File: config.mk
export PLATFORM = asap7
export DESIGN_NAME = disp_serial_shifter
export DESIGN_NICKNAME = d
export VERILOG_FILES = /design/src/rtl/disp_serial_shifter.sv
export SDC_FILE = /design/constraint.sdc
export NUM_CORES = 1
export LEC_CHECK = 0
export BUFFER_PORTS_ARGS = -buffer_cell BUFx2_ASAP7_75t_R
export CAP_MARGIN = 20
export CORE_MARGIN = 0.75
export CORE_UTILIZATION = 60
export CORNER = TC
export CTS_CLUSTER_DIAMETER = 15
export DETAILED_ROUTE_END_ITERATION = 7
export PLACE_DENSITY_LB_ADDON = 0.08
export SLEW_MARGIN = 10
export SYNTH_ARGS = -nofsm -noshare
export SYNTH_HDL_FRONTEND = slang
export SYNTH_SLANG_ARGS = --single-unit
export TNS_END_PERCENT = 10
File: constraint.sdc
# times in ps, capacitances in fF
create_clock -name clk -period 720 [get_ports clk]
set_clock_uncertainty 15 [all_clocks]
set_input_delay 0 -clock clk [delete_from_list [all_inputs] [get_ports clk]]
set_output_delay 0 -clock clk [all_outputs]
set_load 10 [all_outputs]
File: src/rtl/disp_serial_shifter.sv
// Serialises a WIDTH-bit display image MSB-first onto a 74HC595-style
// chain: generated shift clock, data, latch strobe and active-low clear.
// A start request snapshots the image; requests arriving mid-frame are
// remembered (one deep) and replayed as soon as the frame finishes.
module disp_serial_shifter #(
    parameter int WIDTH = 64,
    parameter int DIV   = 2
) (
    input  logic             clk,
    input  logic             rst,
    input  logic             start,
    input  logic [WIDTH-1:0] Disp_num,
    output logic             seg_clk,
    output logic             seg_sout,
    output logic             seg_latch,
    output logic             seg_clrn,
    output logic             busy,
    output logic             done
);

    localparam int DW = $clog2(DIV + 1);
    localparam int BW = $clog2(WIDTH + 1);
    localparam logic [DW-1:0] DIV_LAST = DW'(DIV - 1);
    localparam logic [BW-1:0] BIT_LAST = BW'(WIDTH - 1);

    typedef enum logic [1:0] {
        IDLE  = 2'd0,
        SHIFT = 2'd1,
        LATCH = 2'd2
    } state_t;

    state_t           state_reg, state_next;
    logic [WIDTH-1:0] shift_reg, shift_next;
    logic [WIDTH-1:0] shift_left;
    logic [DW-1:0]    div_cnt_reg, div_cnt_next;
    logic [BW-1:0]    bit_cnt_reg, bit_cnt_next;
    logic             pending_reg, pending_next;
    logic             seg_clk_reg, seg_clk_next;
    logic             seg_sout_reg, seg_sout_next;
    logic             seg_latch_reg, seg_latch_next;
    logic             seg_clrn_reg, seg_clrn_next;
    logic             busy_reg, busy_next;
    logic             done_reg, done_next;

    // Shift register moved one place towards the MSB, zero fill at the bottom.
    assign shift_left[0] = 1'b0;
    generate
        for (genvar gi = 1; gi < WIDTH; gi++) begin : g_shl
            assign shift_left[gi] = shift_reg[gi-1];
        end
    endgenerate

    // Next-state and next-output logic for the frame sequencer.
    always_comb begin
        state_next     = state_reg;
        shift_next     = shift_reg;
        div_cnt_next   = div_cnt_reg;
        bit_cnt_next   = bit_cnt_reg;
        pending_next   = pending_reg;
        seg_clk_next   = seg_clk_reg;
        seg_sout_next  = seg_sout_reg;
        seg_latch_next = seg_latch_reg;
        seg_clrn_next  = 1'b1;
        busy_next      = busy_reg;
        done_next      = 1'b0;

        case (state_reg)
            IDLE: begin
                if (start || pending_reg) begin
                    state_next    = SHIFT;
                    shift_next    = Disp_num;
                    seg_sout_next = Disp_num[WIDTH-1];
                    seg_clk_next  = 1'b0;
                    busy_next     = 1'b1;
                    pending_next  = 1'b0;
                    div_cnt_next  = '0;
                    bit_cnt_next  = '0;
                end
            end

            SHIFT: begin
                if (start) begin
                    pending_next = 1'b1;
                end
                if (div_cnt_reg == DIV_LAST) begin
                    div_cnt_next = '0;
                    if (!seg_clk_reg) begin
                        // End of the low half: rising edge, data already stable.
                        seg_clk_next = 1'b1;
                    end else begin
                        // End of the high half: falling edge, advance data.
                        seg_clk_next = 1'b0;
                        if (bit_cnt_reg == BIT_LAST) begin
                            state_next     = LATCH;
                            seg_latch_next = 1'b1;
                        end else begin
                            bit_cnt_next  = bit_cnt_reg + 1'b1;
                            shift_next    = shift_left;
                            seg_sout_next = shift_reg[WIDTH-2];
                        end
                    end
                end else begin
                    div_cnt_next = div_cnt_reg + 1'b1;
                end
            end

            LATCH: begin
                if (start) begin
                    pending_next = 1'b1;
                end
                if (div_cnt_reg == DIV_LAST) begin
                    div_cnt_next   = '0;
                    state_next     = IDLE;
                    seg_latch_next = 1'b0;
                    busy_next      = 1'b0;
                    done_next      = 1'b1;
                end else begin
                    div_cnt_next = div_cnt_reg + 1'b1;
                end
            end

            default: begin
                state_next = IDLE;
            end
        endcase
    end

    // State and output registers; reset abandons any frame and clears the chain.
    always_ff @(posedge clk) begin
        if (rst) begin
            state_reg     <= IDLE;
            shift_reg     <= '0;
            div_cnt_reg   <= '0;
            bit_cnt_reg   <= '0;
            pending_reg   <= 1'b0;
            seg_clk_reg   <= 1'b0;
            seg_sout_reg  <= 1'b0;
            seg_latch_reg <= 1'b0;
            seg_clrn_reg  <= 1'b0;
            busy_reg      <= 1'b0;
            done_reg      <= 1'b0;
        end else begin
            state_reg     <= state_next;
            shift_reg     <= shift_next;
            div_cnt_reg   <= div_cnt_next;
            bit_cnt_reg   <= bit_cnt_next;
            pending_reg   <= pending_next;
            seg_clk_reg   <= seg_clk_next;
            seg_sout_reg  <= seg_sout_next;
            seg_latch_reg <= seg_latch_next;
            seg_clrn_reg  <= seg_clrn_next;
            busy_reg      <= busy_next;
            done_reg      <= done_next;
        end
    end

    assign seg_clk   = seg_clk_reg;
    assign seg_sout  = seg_sout_reg;
    assign seg_latch = seg_latch_reg;
    assign seg_clrn  = seg_clrn_reg;
    assign busy      = busy_reg;
    assign done      = done_reg;

endmodule

File: asap7_excerpts/config.mk
# Excerpt of asap7/config.mk
# The design's config.mk overrides what is set with ?=.
export DONT_USE_CELLS          = *x1p*_ASAP7* *xp*_ASAP7*
export DONT_USE_CELLS          += SDF* ICG*
export IO_PLACER_H             ?= M4
export IO_PLACER_V             ?= M5
export MIN_ROUTING_LAYER       ?= M2
export MIN_CLK_ROUTING_LAYER   ?= M4
export MAX_ROUTING_LAYER       ?= M7
File: asap7_excerpts/tech.lef
# Excerpt of asap7/lef/asap7_tech_1x_201209.lef
LAYER M1
  TYPE ROUTING ;
  DIRECTION VERTICAL ;
  PITCH 0.036 ;
  WIDTH 0.018 ;
END M1
LAYER M2
  TYPE ROUTING ;
  DIRECTION HORIZONTAL ;
  WIDTH 0.018 ;
  PITCH 0.045 0.036 ;
END M2
LAYER M3
  TYPE ROUTING ;
  DIRECTION VERTICAL ;
  PITCH 0.036 ;
  WIDTH 0.018 ;
END M3
LAYER M4
  TYPE ROUTING ;
  DIRECTION HORIZONTAL ;
  PITCH 0.048 ;
  WIDTH 0.024 ;
END M4
LAYER M5
  TYPE ROUTING ;
  DIRECTION VERTICAL ;
  PITCH 0.048 ;
  WIDTH 0.024 ;
END M5
LAYER M6
  TYPE ROUTING ;
  DIRECTION HORIZONTAL ;
  PITCH 0.064 ;
  WIDTH 0.032 ;
END M6
LAYER M7
  TYPE ROUTING ;
  DIRECTION VERTICAL ;
  PITCH 0.064 ;
  WIDTH 0.032 ;
  TYPE ROUTING ;
  DIRECTION VERTICAL ;
END M7
# Excerpt of asap7/lef/asap7sc7p5t_28_R_1x_220121a.lef
SITE asap7sc7p5t
  CLASS CORE ;
  SIZE 0.054 BY 0.270 ;
END asap7sc7p5t
File: asap7_excerpts/setRC.tcl
# Excerpt of asap7/setRC.tcl
# Resistance in kohm and capacitance in fF, per um of wire. Final timing uses extracted values instead.
set_layer_rc -layer M2 -resistance 4.62311E-02 -capacitance 1.84542E-01
set_layer_rc -layer M3 -resistance 3.63251E-02 -capacitance 1.53955E-01
set_layer_rc -layer M4 -resistance 2.03083E-02 -capacitance 1.89434E-01
set_layer_rc -layer M5 -resistance 1.93005E-02 -capacitance 1.71593E-01
set_layer_rc -layer M6 -resistance 1.18619E-02 -capacitance 1.76146E-01
set_layer_rc -layer M7 -resistance 1.25311E-02 -capacitance 1.47030E-01
set_wire_rc -signal -resistance 3.23151E-02 -capacitance 1.73323E-01
set_wire_rc -clock -resistance 5.13971E-02 -capacitance 1.44549E-01
File: asap7_excerpts/cells.lib
/* An excerpt, not the whole library; the values are those that the flow read. It holds, for a
   selection of cell families, the type with the most total area after synthesis of the first run.
   It also covers part of the worst setup path after synthesis of the first run. Delay tables are
   given for some arcs of that path, cut to the rows and columns near its slews and loads. All files
   have the units and conditions of the first. Everything else is left out. */
/* asap7/lib/NLDM/asap7sc7p5t_AO_RVT_TT_nldm_211120.lib.gz */
library (asap7sc7p5t_AO_RVT_TT_nldm_211120) {
  delay_model : table_lookup;
  capacitive_load_unit (1,ff);
  leakage_power_unit : "1pW";
  time_unit : "1ps";
  voltage_unit : "1V";
  nom_temperature : 25;
  nom_voltage : 0.7;
  operating_conditions (PVT_0P7V_25C) {
    process : 1;
    temperature : 25;
    voltage : 0.7;
  }
  cell (AOI221x1_ASAP7_75t_R) {
    area : 0.20412;
    leakage_power () {
      value : 109.734;
    }
    pin (Y) {
      direction : output;
      function : "(!A1 * !B1 * !C) + (!A1 * !B2 * !C) + (!A2 * !B1 * !C) + (!A2 * !B2 * !C)";
      max_capacitance : 46.08;
    }
    pin (A1) {
      direction : input;
      capacitance : 0.882277;
    }
    pin (A2) {
      direction : input;
      capacitance : 0.835462;
    }
    pin (B1) {
      direction : input;
      capacitance : 0.88196;
    }
    pin (B2) {
      direction : input;
      capacitance : 0.841105;
    }
    pin (C) {
      direction : input;
      capacitance : 0.869254;
    }
  }
}
/* asap7/lib/NLDM/asap7sc7p5t_INVBUF_RVT_TT_nldm_220122.lib.gz */
library (asap7sc7p5t_INVBUF_RVT_TT_nldm_211120) {
  lu_table_template (delay_template_7x7_x1) {
    variable_1 : input_net_transition;
    variable_2 : total_output_net_capacitance;
  }
  cell (BUFx6f_ASAP7_75t_R) {
    area : 0.1458;
    pin (Y) {
      direction : output;
      function : "A";
      max_capacitance : 184.32;
      timing () {
        related_pin : "A";
        timing_sense : positive_unate;
        timing_type : combinational;
        cell_fall (delay_template_7x7_x1) {
          index_1 ("20, 40");
          index_2 ("5.76, 11.52, 23.04, 46.08");
          values ( \
            "23.4789, 27.2467, 33.9522, 46.7578", \
            "29.6023, 33.501, 40.2615, 53.0502" \
          );
        }
      }
    }
    pin (A) {
      direction : input;
      capacitance : 1.20287;
    }
  }
  cell (INVx1_ASAP7_75t_R) {
    area : 0.04374;
    pin (Y) {
      direction : output;
      function : "!A";
      max_capacitance : 46.08;
      timing () {
        related_pin : "A";
        timing_sense : negative_unate;
        timing_type : combinational;
        cell_fall (delay_template_7x7_x1) {
          index_1 ("20, 40");
          index_2 ("1.44, 2.88");
          values ( \
            "13.3743, 18.4017", \
            "17.8226, 24.5832" \
          );
        }
      }
    }
    pin (A) {
      direction : input;
      capacitance : 0.619928;
    }
  }
}
/* asap7/lib/NLDM/asap7sc7p5t_OA_RVT_TT_nldm_211120.lib.gz */
library (asap7sc7p5t_OA_RVT_TT_nldm_211120) {
  cell (OA211x2_ASAP7_75t_R) {
    area : 0.11664;
    leakage_power () {
      value : 158.446;
    }
    pin (Y) {
      direction : output;
      function : "(A1 * B * C) + (A2 * B * C)";
      max_capacitance : 92.16;
    }
    pin (A1) {
      direction : input;
      capacitance : 0.488092;
    }
    pin (A2) {
      direction : input;
      capacitance : 0.516908;
    }
    pin (B) {
      direction : input;
      capacitance : 0.393812;
    }
    pin (C) {
      direction : input;
      capacitance : 0.404454;
    }
  }
}
/* asap7/lib/NLDM/asap7sc7p5t_SEQ_RVT_TT_nldm_220123.lib */
library (asap7sc7p5t_SEQ_RVT_TT_nldm_220123) {
  lu_table_template (delay_template_7x7) {
    variable_1 : input_net_transition;
    variable_2 : total_output_net_capacitance;
  }
  cell (DFFHQNx1_ASAP7_75t_R) {
    area : 0.2916;
    leakage_power () {
      value : 229.737;
    }
    pin (QN) {
      direction : output;
      function : "IQN";
      max_capacitance : 46.08;
      timing () {
        related_pin : "CLK";
        timing_sense : non_unate;
        timing_type : rising_edge;
        cell_rise (delay_template_7x7) {
          index_1 ("5, 10");
          index_2 ("1.44, 2.88, 5.76");
          values ( \
            "51.7585, 59.6949, 73.0025", \
            "53.4897, 61.4278, 74.7336" \
          );
        }
      }
    }
    pin (CLK) {
      direction : input;
      capacitance : 0.474736;
    }
    pin (D) {
      direction : input;
      capacitance : 0.558822;
    }
    ff (IQN,IQNN) {
      clocked_on : "CLK";
      next_state : "!D";
    }
  }
}
/* asap7/lib/NLDM/asap7sc7p5t_SIMPLE_RVT_TT_nldm_211120.lib.gz */
library (asap7sc7p5t_SIMPLE_RVT_TT_nldm_211120) {
  lu_table_template (delay_template_7x7_x1) {
    variable_1 : input_net_transition;
    variable_2 : total_output_net_capacitance;
  }
  cell (OR3x1_ASAP7_75t_R) {
    area : 0.08748;
    leakage_power () {
      value : 98.7865;
    }
    pin (Y) {
      direction : output;
      function : "(A) + (B) + (C)";
      max_capacitance : 46.08;
    }
    pin (A) {
      direction : input;
      capacitance : 0.591509;
    }
    pin (B) {
      direction : input;
      capacitance : 0.553062;
    }
    pin (C) {
      direction : input;
      capacitance : 0.553348;
    }
  }
  cell (OR4x1_ASAP7_75t_R) {
    area : 0.10206;
    pin (Y) {
      direction : output;
      function : "(A) + (B) + (C) + (D)";
      max_capacitance : 46.08;
      timing () {
        related_pin : "B";
        timing_sense : positive_unate;
        timing_type : combinational;
        cell_fall (delay_template_7x7_x1) {
          index_1 ("10, 20, 40");
          index_2 ("0.72, 1.44, 2.88");
          values ( \
            "35.3552, 39.434, 46.0291", \
            "37.5363, 41.6042, 48.1986", \
            "42.1769, 46.2311, 52.866" \
          );
        }
      }
    }
    pin (A) {
      direction : input;
      capacitance : 0.596175;
    }
    pin (B) {
      direction : input;
      capacitance : 0.551855;
    }
    pin (C) {
      direction : input;
      capacitance : 0.547777;
    }
    pin (D) {
      direction : input;
      capacitance : 0.567232;
    }
  }
}
== Word level (Yosys, flattened, before mapping) ==
Index checks and enable logic that the tools add are counted.
Cells by class
  $add $sub $neg: 2
  multipliers: 0
  divide/modulo/power cells: 0
  magnitude comparators: 0
  equal/unequal tests: 11
  shift operators: 0
  muxes and demuxes: 39
  bitwise gates (word level): 1
  reductions and logical operators: 15
Operators with widths (count)
  $mux 63: 4
  $pmux 63 s2: 1
  $mux 7: 4
  $mux 1: 15
  $reduce_and 5->1: 3
  $mux 2: 7
  $pmux 7 s2: 1
  $ne 2x2->1 const B: 6
  $pmux 1 s2: 5
  $reduce_and 3->1: 3
  $reduce_bool 2->1: 4
  $add 7x1->7 const B: 1
  $eq 7x6->1 const B: 1
  $pmux 2 s3: 1
  $eq 2x1->1 const B: 2
  $pmux 2 s2: 1
  $reduce_or 2->1: 2
  $add 2x1->2 const B: 1
  $eq 2x2->1 const B: 1
  $logic_not 2->1: 1
  $ne 2x1->1 const B: 1
  $reduce_and 2->1: 1
  $logic_or 1x1->1: 1
  $not 1->1: 1
Word-level totals
  flip-flop bits (word level): 81
  latch bits: 0
  bits in writable memories: 0
  bits in read-only memories: 0
  input bits: 67
  output and inout port bits: 6
  logic and storage cells: 79
  memories kept: 0

== Logic depth before layout (Yosys ltp) ==
Gate-level depths: netlist of the first run.
  depth in word-level cells: 5
  gate-level depth with buffers: 8

== Worst setup path before layout of the first run ==
No wires, ideal clock.
  path type: register to register
  start point: register state_reg[1]
  end point: register shift_reg[24]
  setup time: 20.6 ps
  data arrival time: 243.2 ps
  path slack: 441.2 ps
  cell stages (with the launch flop): 8
  path buffers: 3
  period minus slack after synthesis: 278.8 ps
  cell sequence: DFFHQNx1 > INVx1 > OR4x1 > BUFx3 > AO32x1 > BUFx6f > BUFx12f > AOI221x1
Between the ends
  word-level cells in the longest chain between the ends: 3
  elaborated cells on any way between the ends: 9
  classes of those cells: 5 x eq/ne; 1 x mux; 3 x reduce/logical
RTL lines
  start: declaration: RTL line 32  | state_t state_reg, state_next;
  start signal: assignment: RTL line 143  | state_reg <= state_next;
  $eq 2x1->1 / $logic_not 2->1 (equally long branches): RTL line 67  | case (state_reg)
  $ne 2x2->1 (no line) / $reduce_bool 2->1 (equally long branches)
  $reduce_and 5->1 (no line)
  end signal: assignment: RTL line 144  | shift_reg <= shift_next;
  end: declaration: RTL line 33  | logic [WIDTH-1:0] shift_reg, shift_next;
Parallel ways exist; a longest one is shown, timed or not.
A chain may end at the register's enable or synchronous reset.

== Final worst setup path of the first run ==
  start point: register state_reg[1]
  end point: register shift_reg[31]
The elaborated chain is that of the path after synthesis.

== The excerpt's cells in the synthesized netlist of the first run ==
Cells by type
  DFFHQNx1: count 81, area 23.620 um^2
  AOI221x1: count 64, area 13.064 um^2
  OA211x2: count 66, area 7.698 um^2
  OR3x1: count 65, area 5.686 um^2
  INVx1: count 19, area 0.831 um^2
  OR4x1: count 5, area 0.510 um^2
  BUFx6f: count 1, area 0.146 um^2
  other types (24): count 194, area 20.004 um^2
  all cells: count 495, area 71.559 um^2

== Worst setup path after synthesis of the first run, arc by arc ==
No wires, ideal clock.
Launch
  path type: register to register
  clock arrival at the launching flip-flop: 0.0 ps
Arcs
  DFFHQNx1: timing arc CLK -> QN, transitions rise -> rise, input slew 0.0 ps, load 2.70 fF, cell delay 57.0 ps, arrival at the output 57.0 ps
  INVx1: timing arc A -> Y, transitions rise -> fall, input slew 35.6 ps, load 1.62 fF, cell delay 17.6 ps, arrival at the output 74.6 ps
  OR4x1: timing arc B -> Y, transitions fall -> fall, input slew 19.4 ps, load 0.63 fF, cell delay 36.9 ps, arrival at the output 111.5 ps
  BUFx3: timing arc A -> Y, transitions fall -> fall, input slew 13.4 ps, load 6.06 fF, cell delay 25.9 ps, arrival at the output 137.4 ps
  AO32x1: timing arc B1 -> Y, transitions fall -> fall, input slew 18.2 ps, load 2.27 fF, cell delay 38.7 ps, arrival at the output 176.1 ps
  BUFx6f: timing arc A -> Y, transitions fall -> fall, input slew 21.9 ps, load 14.00 fF, cell delay 29.3 ps, arrival at the output 205.3 ps
  BUFx12f: timing arc A -> Y, transitions fall -> fall, input slew 20.7 ps, load 8.35 fF, cell delay 22.9 ps, arrival at the output 228.2 ps
  AOI221x1: timing arc A2 -> Y, transitions fall -> rise, input slew 10.4 ps, load 0.56 fF, cell delay 15.0 ps, arrival at the output 243.2 ps
At the end point
  data arrival time: 243.2 ps
  required time: 684.4 ps
  path slack: 441.2 ps

==> flow_metrics.tcl, run 1 <==
set metrics [dict create \
    drtPass1Iterations 4 \
    areaGrowthSynthToFinish_pct 25.3 \
    cts-root-buf "BUFx4" \
    min_period_ps 457 \
    yosysMostFrequentCell "DFFHQNx1" \
    yosysSeqAreaShare 0.330 \
    ys_warn_count 1 \
    cts_tree "built" \
    drv_slew 32 \
    synth_comb_area_leader "compound AO/OA/AOI/OAI gates" \
    fmax_mhz 2190 \
    crit_fanout 46 \
    drtIter0Drc 230 \
    grt_pass1_wl_mm 2.38 \
    ios 73 \
    clock_sinks 81 \
    place_hpwl_um 735 \
    synth_top_area_cell "DFFHQNx1" \
    path_class "register to register" \
    arrival_ps 495 \
    final_util 0.761 \
    final.period_utilization 0.634 \
    synth_adder_area_share 0 \
    grt_max_degree 132 \
    hold_slack_ps 0.884 \
    holdCritPathClass "input port to register" \
    setup_viol 0 \
    peakVddDrop_mv 2.45 \
    cts_setup_buffers 0 \
    max_stage_delay_ps 125 \
    hold_viol 0 \
    cts.clk_slew.worst_paths_ps 25 \
    largest_reg_flops 63 \
    grt.total_usage 0.116 \
    ctsResizeCount 0 \
    wl_m3_um 781 \
    tns_ps 0 \
    powerDensity_mw_per_mm2 3970 \
    swShare 0.293 \
    tightest_slew_ps 353 \
    p_clk_frac 0.261 \
    dieHeight_um 12.4 \
    start_kind "register" \
    clk_latency_ps 64 \
    synth_area_um2 71.6 \
    grt_use_m4 0.0290 \
    regToRegSetupSlack_ps 263 \
    p_sw_mw 0.104 \
    synth_area_per_cell_um2 0.145 \
    cts_made_buffers 9 \
    num_vias 5976 \
    gr-total-overflow 0 \
    routed_wl_mm 1.51 \
    clockBufferDepth 2 \
    maxCapViolCount 0 \
    synth-xor-area-share 0.00224 \
    synthCells 495 \
    p_int_mw 0.252 \
    path_cells "NAND2x1 > AO21x1 > AO32x2 > BUFx3 > AOI221x1" \
    m3_usage 0.230 \
    drive_gt1_frac 0.521 \
    final_cells 788 \
    routedWlPerCell_um 1.92 \
    gr-max-usage-layer "M2" \
    rsz0062_at_grt "no" \
    status "finished with violations" \
    crit_end "shift_reg[31]$_SDFFE_PP0P_" \
    h-tree-depth 3 \
    place_inst 582 \
    die_x_um 12.4 \
    critPathSlowestCell "AO32x2" \
    rows 40 \
    place.gp.congestion 0.553 \
    r2r_cells 5 \
    async_reset_ff_frac 0 \
    fin_nets 771 \
    start_util 0.607 \
    synth.distinct_cells 31 \
    synth.net_count 562 \
    synthSimpleGateAreaFrac 0.134 \
    reg2reg_to "shift_reg[31]$_SDFFE_PP0P_" \
    ant_nets 0 \
    die_area_um2 154 \
    holdBufCountCts 122 \
    yosys-top-cells-count "81 x DFFHQNx1, 66 x OA211x2, 65 x OR3x1, 64 x AOI221x1" \
    p_leak_nw 69.0 \
    route.detailed.drc 0 \
    wl_m2_um 567 \
    yosysTopAreaCellShare 0.330 \
    synthFlopType "DFFHQNx1" \
    violations "max-slew violations" \
    power_frac_seq 0.456 \
    end_kind "register" \
    via_per_inst 7.58 \
    dr_wl_m4_um 118 \
    r2r-start "state_reg[1]$_SDFFE_PP0P_" \
    synth_compound_area_frac 0.436 \
    coreArea_um2 118 \
    antennaDiodeCount 0 \
    p_comb_frac 0.284 \
    setup.worst_path.start "state_reg[1]$_SDFFE_PP0P_" \
    slew_headroom -0.104 \
    grt_pass1_vias 5343 \
    m2_usage 0.273 \
    required_ps 759 \
    netlist_top_cells_area "DFFHQNx1 33%, AOI221x1 18%, OA211x2 11%" \
    port_buffers 72 \
    yosys_register_bits 81 \
]
critical path, delay by kind of cell (launching register included):
family	cells	cell delay, ps
AO/OA/AOI/OAI	3	200
buffers and inverters	1	73
flip-flops	1	96
AND/OR/NAND/NOR	1	40
cell type report:
type	instances	area (um^2)
fill	556	28.1
sequential	81	23.6
inverter	19	0.875
tap	80	2.33
multi-input combinational	323	41.0
clock buffer	15	1.88
timing repair buffer	270	20.0
power by group through the flow:
stage                     Sequential [mW]  Clock [mW]  Combinational [mW]
after global routing                0.163      0.0970               0.105
after global placement              0.168           0              0.0789
after floorplan                     0.166           0              0.0739
after CTS                           0.162      0.0932              0.0923
after detailed placement            0.168           0              0.0791
final                               0.162      0.0927               0.101
metrics by stage:
| step | power (mW) | setup WS, ps | cell area [um^2] |
|---|---|---|---|
| global route | 0.365 | 253 | 89.7 |
| finish | 0.356 | 263 | 89.7 |
| floorplan | 0.240 | 441 | 71.6 |
| CTS | 0.348 | 276 | 84.7 |
| detailed placement | 0.247 | 283 | 73.9 |
| global placement | 0.246 | 290 | 73.9 |
how the worst min path moves through the flow:
stage / from / endpoint / slack, ps / cells after the start
floorplan: rst / seg_clrn$_DFF_P_ / 6 / 2
global placement: rst / busy$_SDFFE_PP0P_ / 11 / 2
detailed placement: rst / busy$_SDFFE_PP0P_ / 11 / 2
CTS: Disp_num[8] / shift_reg[8]$_SDFFE_PP0P_ / -35 / 4
global route: Disp_num[48] / shift_reg[48]$_SDFFE_PP0P_ / 0.7 / 6
finish: Disp_num[21] / shift_reg[21]$_SDFFE_PP0P_ / 0.9 / 6
logic make-up (layout without fill, tap and decap cells):
family	after synthesis	in the layout
AOI/OAI and AO/OA	217	217
xor gates and xnor gates	1	1
buffers and inverters	91	304
DFF	81	81
and+or+nand+nor	105	105
cells in the final DEF, fill, tap and decap left out, types with 6 or more instances in the layout:
cell type  netlist  layout
BUFx2           62     262
DFFHQNx1        81      80
OA211x2         66      66
OR3x1           65      65
AOI221x1        64      64
OAI21x1         62      62
INVx1           19      18
NOR2x1          10      10
BUFx4            0       9
OA21x2           6       6
per-layer routing:
| layer | part of all wire | vias to the layer above |
|---|---|---|
| M1 | - | 2346 |
| M2 | 0.38 | 3210 |
| M3 | 0.52 | 365 |
| M4 | 0.078 | 55 |
| M5 | 0.028 | 0 |
| M6 | 0 | 0 |
| M7 | 0 | - |
No activity file was read; power rests on OpenSTA's default activity.
==> run 2: changes to the inputs <==
Settings changed: CORE_UTILIZATION 60 to 59.
Clock period 720 ps to 464 ps, I/O delays scaled along.
==> run 2 against run 1 <==
Effect of this change: the flow now finishes without violations; critical path depth up 1; global-route usage down 0.33 points; clock-buffer cell count up 1; cell count up 2.0%; non-clock buffer count up 15; via count up 2.3%; die area up 1.5%; clock power up 50%; combinational power up 60%; power up 56%; fmax up 13%; cell area up 1.4%; critical endpoint is now shift_reg[55]$_SDFFE_PP0P_; largest cell class unchanged; highest routed layer unchanged.
==> flow_metrics.tcl, run 2 (synthesized netlist as in run 1, its figures left out) <==
set metrics [dict create \
    status "completed" \
    setup_viol 0 \
    peakVddDrop_mv 4.44 \
    ant_nets 0 \
    fmax_mhz 2480 \
    drive_gt1_frac 0.532 \
    start_util 0.604 \
    crit_fanout 40 \
    slew_headroom 0.0779 \
    p_total_mw 0.554 \
    final_common_cell "BUFx2" \
    cts-root-buf "BUFx4" \
    drtIter0Drc 199 \
    areaGrowthSynthToFinish_pct 27.0 \
    port_buffers 72 \
    largest_reg_flops 63 \
    antennaDiodeCount 0 \
    grt_pass1_wl_mm 2.36 \
    final.period_utilization 0.867 \
    hold_viol 0 \
    cts.clk_slew.worst_paths_ps 24 \
    tns_ps 0 \
    tightest_slew_ps 295 \
    place_ws_ps 103 \
    h-tree-depth 3 \
    start_kind "register" \
    place_hpwl_um 754 \
    grt_max_degree 129 \
    min_period_ps 402 \
    via_per_inst 7.61 \
    coreArea_um2 118 \
    gr-total-overflow 0 \
    grt.total_usage 0.113 \
    clk_latency_ps 64 \
    maxCapViolCount 0 \
    cts_tree "built" \
    most-common-layout-cells "276 x BUFx2, 80 x DFFHQNx1, 66 x OA211x2, 65 x OR3x1, 64 x AOI221x1" \
    drtPass1Iterations 4 \
    fin_nets 786 \
    arrival_ps 440 \
    rows 40 \
    end_kind "register" \
    num_vias 6116 \
    holdCritPathClass "input port to register" \
    required_ps 502 \
    place_inst 584 \
    grt_pass1_vias 5338 \
    rsz0062_at_grt "no" \
    regToRegSetupSlack_ps 62 \
    drv_slew 0 \
    routedWlPerCell_um 1.92 \
    powerDensity_mw_per_mm2 6090 \
    clockBufferDepth 2 \
    p_leak_nw 70.8 \
    ios 73 \
    die_area_um2 157 \
    cts_setup_buffers 0 \
    die_x_um 12.5 \
    dieHeight_um 12.5 \
    fillers 546 \
    route.detailed.drc 0 \
    clock_sinks 81 \
    place.gp.congestion 0.541 \
    path_class "register to register" \
    routed_wl_mm 1.54 \
    cts_made_buffers 9 \
    final_cells 804 \
    finalWorstSetupSlack_ps 61.6 \
]
## run 2: power by group
group | switching (mW) | leakage [nW] | internal, mW
Clock | 0.0687 | 2.30 | 0.0706
Combinational | 0.0785 | 50.2 | 0.0837
Sequential | 0.0152 | 18.3 | 0.237
## run 2: per-stage QoR
step | hold slack [ps] | instance area, um^2 | util
3_5_place_dp | 34.2 | 74.2 | 0.626
4_1_cts | -34.7 | 84.9 | 0.717
3_3_place_gp | 33.1 | 74.2 | 0.626
6_report | 0.951 | 90.9 | 0.768
5_1_grt | 1.01 | 90.9 | 0.768
2_1_floorplan | 6.23 | 71.6 | -
## run 2: cell type report
cell class | instances | area [um^2] | share of cell area
clock buffer | 16 | 1.87 | 0.0205
timing repair buffer | 285 | 21.2 | 0.233
inverter | 19 | 0.875 | 0.00962
tap | 80 | 2.33 | 0.0257
multi-input combinational | 323 | 41.0 | 0.451
sequential | 81 | 23.6 | 0.260
## run 2: worst paths after layout
| kind | cells after the start | from | endpoint |
|---|---|---|---|
| hold / removal | 6 | Disp_num[32] | shift_reg[32]$_SDFFE_PP0P_ |
| hold reg to reg | 1 | shift_reg[32]$_SDFFE_PP0P_ | shift_reg[32]$_SDFFE_PP0P_ |
| setup / recovery | 6 | state_reg[1]$_SDFFE_PP0P_ | shift_reg[55]$_SDFFE_PP0P_ |
| setup reg to reg | 6 | state_reg[1]$_SDFFE_PP0P_ | shift_reg[55]$_SDFFE_PP0P_ |
## run 2: what timing repair did
action	4_1_cts	5_1_grt
endpoints found under the hold margin	75	52
hold buffers	122	82
resized for setup	0	0
## run 2: layer usage
metal | wire [um] | vias to the layer above | track usage
M4 | 125 | 57 | 0.0261
M5 | 45 | 0 | 0.0307
M7 | 0 | - | 0
M3 | 800 | 354 | 0.225
M2 | 572 | 3328 | 0.271
M6 | 0 | 0 | 0
M1 | - | 2377 | -
## run 2: worst max-delay path: stages (launching register included)
cell and delay [ps]:
DFFHQNx1 102, INVx4 16, OR4x1 63, AO32x2 74, BUFx6f 50, AOI221x1 27
BUFx2 27
==> run 3: changes to the inputs <==
Settings changed: ABC_CLOCK_PERIOD_IN_PS from default to 464, CORE_ASPECT_RATIO from default to 1.25, MAX_ROUTING_LAYER from default to M5.
==> run 3 against run 2 <==
Effect of this change: register-to-register slack improved by 5 ps; clock power increased by 3%; utilization increased by 0.48 points; via count barely moved; first-iteration DRC count grew 23%; sequential cell count unchanged; cell area is 1.5% higher; critical path type unchanged; critical endpoint is now shift_reg[19]$_SDFFE_PP0P_.
==> flow_metrics.tcl, run 3 (synthesized netlist as in run 1, its figures left out) <==
set metrics [dict create \
    end_kind "register" \
    clk_latency_ps 64 \
    grt_max_degree 129 \
    grt_pass1_wl_mm 2.39 \
    cts.clk_slew.worst_paths_ps 26 \
    start_kind "register" \
    min_period_ps 398 \
    peakVddDrop_mv 2.27 \
    place.gp.congestion 0.556 \
    clock_sinks 81 \
    dieHeight_um 13.8 \
    port_buffers 72 \
    routedWlPerCell_um 1.86 \
    route.detailed.drc 0 \
    gr-total-overflow 0 \
    multi_input_area_um2 41.0 \
    ios 73 \
    clockBufferDepth 2 \
    seqCellArea_um2 23.6 \
    antennaDiodeCount 0 \
    h-tree-depth 3 \
    final_area_um2 92.3 \
    cts_made_buffers 9 \
    cts-root-buf "BUFx4" \
    setup_viol 0 \
    coreArea_um2 119 \
    num_vias 6118 \
    p_clk_frac 0.255 \
    p_comb_frac 0.296 \
    dpl_cell_area_um2 74.7 \
    drtPass1Iterations 4 \
    fmax_mhz 2510 \
    grt.total_usage 0.147 \
    die_x_um 11.4 \
    drtIter0Drc 244 \
    maxCapViolCount 0 \
    tns_ps 0 \
    final_util 0.773 \
    p_leak_nw 72.0 \
    ant_nets 0 \
    place_ws_ps 100 \
    swShare 0.303 \
    tightest_slew_ps 270 \
    rows 45 \
    final_common_cell "BUFx2" \
    rsz0062_at_grt "no" \
    via_per_inst 7.39 \
    crit_fanout 19 \
    p_sw_mw 0.170 \
    areaGrowthSynthToFinish_pct 28.9 \
    arrival_ps 435 \
    place_inst 597 \
    holdCritPathClass "input port to register" \
    status "completed" \
    final_cells 828 \
    fillers 539 \
    cts_tree "built" \
    powerDensity_mw_per_mm2 6070 \
    die_area_um2 157 \
    hold_viol 0 \
    finalWorstSetupSlack_ps 66.4 \
    largest_reg_flops 63 \
    grt_pass1_vias 5387 \
    routed_wl_mm 1.54 \
    fin_nets 800 \
    hold_slack_ps 2.61 \
    cts_setup_buffers 0 \
    drv_slew 0 \
    path_class "register to register" \
    p_int_mw 0.390 \
    required_ps 501 \
    place_hpwl_um 762 \
    slew_headroom 0.156 \
    p_total_mw 0.560 \
    start_util 0.599 \
    final.period_utilization 0.857 \
    most-common-layout-cells "286 x BUFx2, 80 x DFFHQNx1, 66 x OA211x2, 65 x OR3x1, 64 x AOI221x1" \
    drive_gt1_frac 0.541 \
    power_frac_seq 0.450 \
]
## run 3: cell types whose count changed in the layout (fill, tap and decap cells not counted)
cell,before,now
BUFx4f,4,3
INVx3,0,1
BUFx3,5,8
INVx6,0,1
BUFx2,276,286
## run 3: worst paths after layout
check	to	from	depth (start not counted)	slack, ps
worst max-delay path	shift_reg[19]$_SDFFE_PP0P_	state_reg[1]$_SDFFE_PP0P_	6	66
worst min-delay path	bit_cnt_reg[0]$_SDFFE_PP0P_	rst	4	3
worst max register to register	shift_reg[19]$_SDFFE_PP0P_	state_reg[1]$_SDFFE_PP0P_	6	66
worst min register to register	shift_reg[4]$_SDFFE_PP0P_	shift_reg[4]$_SDFFE_PP0P_	1	46
## run 3: cell type report
| class | count | share of cell area |
|---|---|---|
| Clock buffer | 14 | 0.0182 |
| Sequential cell | 81 | 0.256 |
| Multi-Input combinational cell | 323 | 0.444 |
| Inverter | 19 | 0.00948 |
| Timing Repair Buffer | 299 | 0.241 |
| Tap cell | 90 | 0.0284 |
| Clock inverter | 2 | 0.00205 |
## run 3: what timing repair did
| item | CTS | global route |
|---|---|---|
| gates resized for setup | 0 | 0 |
| endpoints found under the hold margin | 75 | 41 |
| hold buffers | 124 | 91 |
## run 3: power groups by stage
stage	sequential, mW	combinational [mW]	clock (mW)
after detailed placement	0.260	0.124	0
after CTS	0.252	0.147	0.142
after global routing	0.253	0.173	0.149
final	0.252	0.166	0.143
after floorplan	0.257	0.115	0
after global placement	0.260	0.124	0
## run 3: metal layers
layer,GRT usage,routed length (um),vias up
M3,0.230,809,320
M7,-,0,-
M2,0.262,566,3342
M4,0.0174,108,51
M6,-,0,0
M5,0.0384,52,0
M1,-,-,2405
## run 3: worst max-delay path, stage by stage (launching register included)
cell and delay, ps:
DFFHQNx1 101, INVx4 16, OR4x1 63, AO32x2 86
BUFx3 52, AOI221x1 22, BUFx2 26
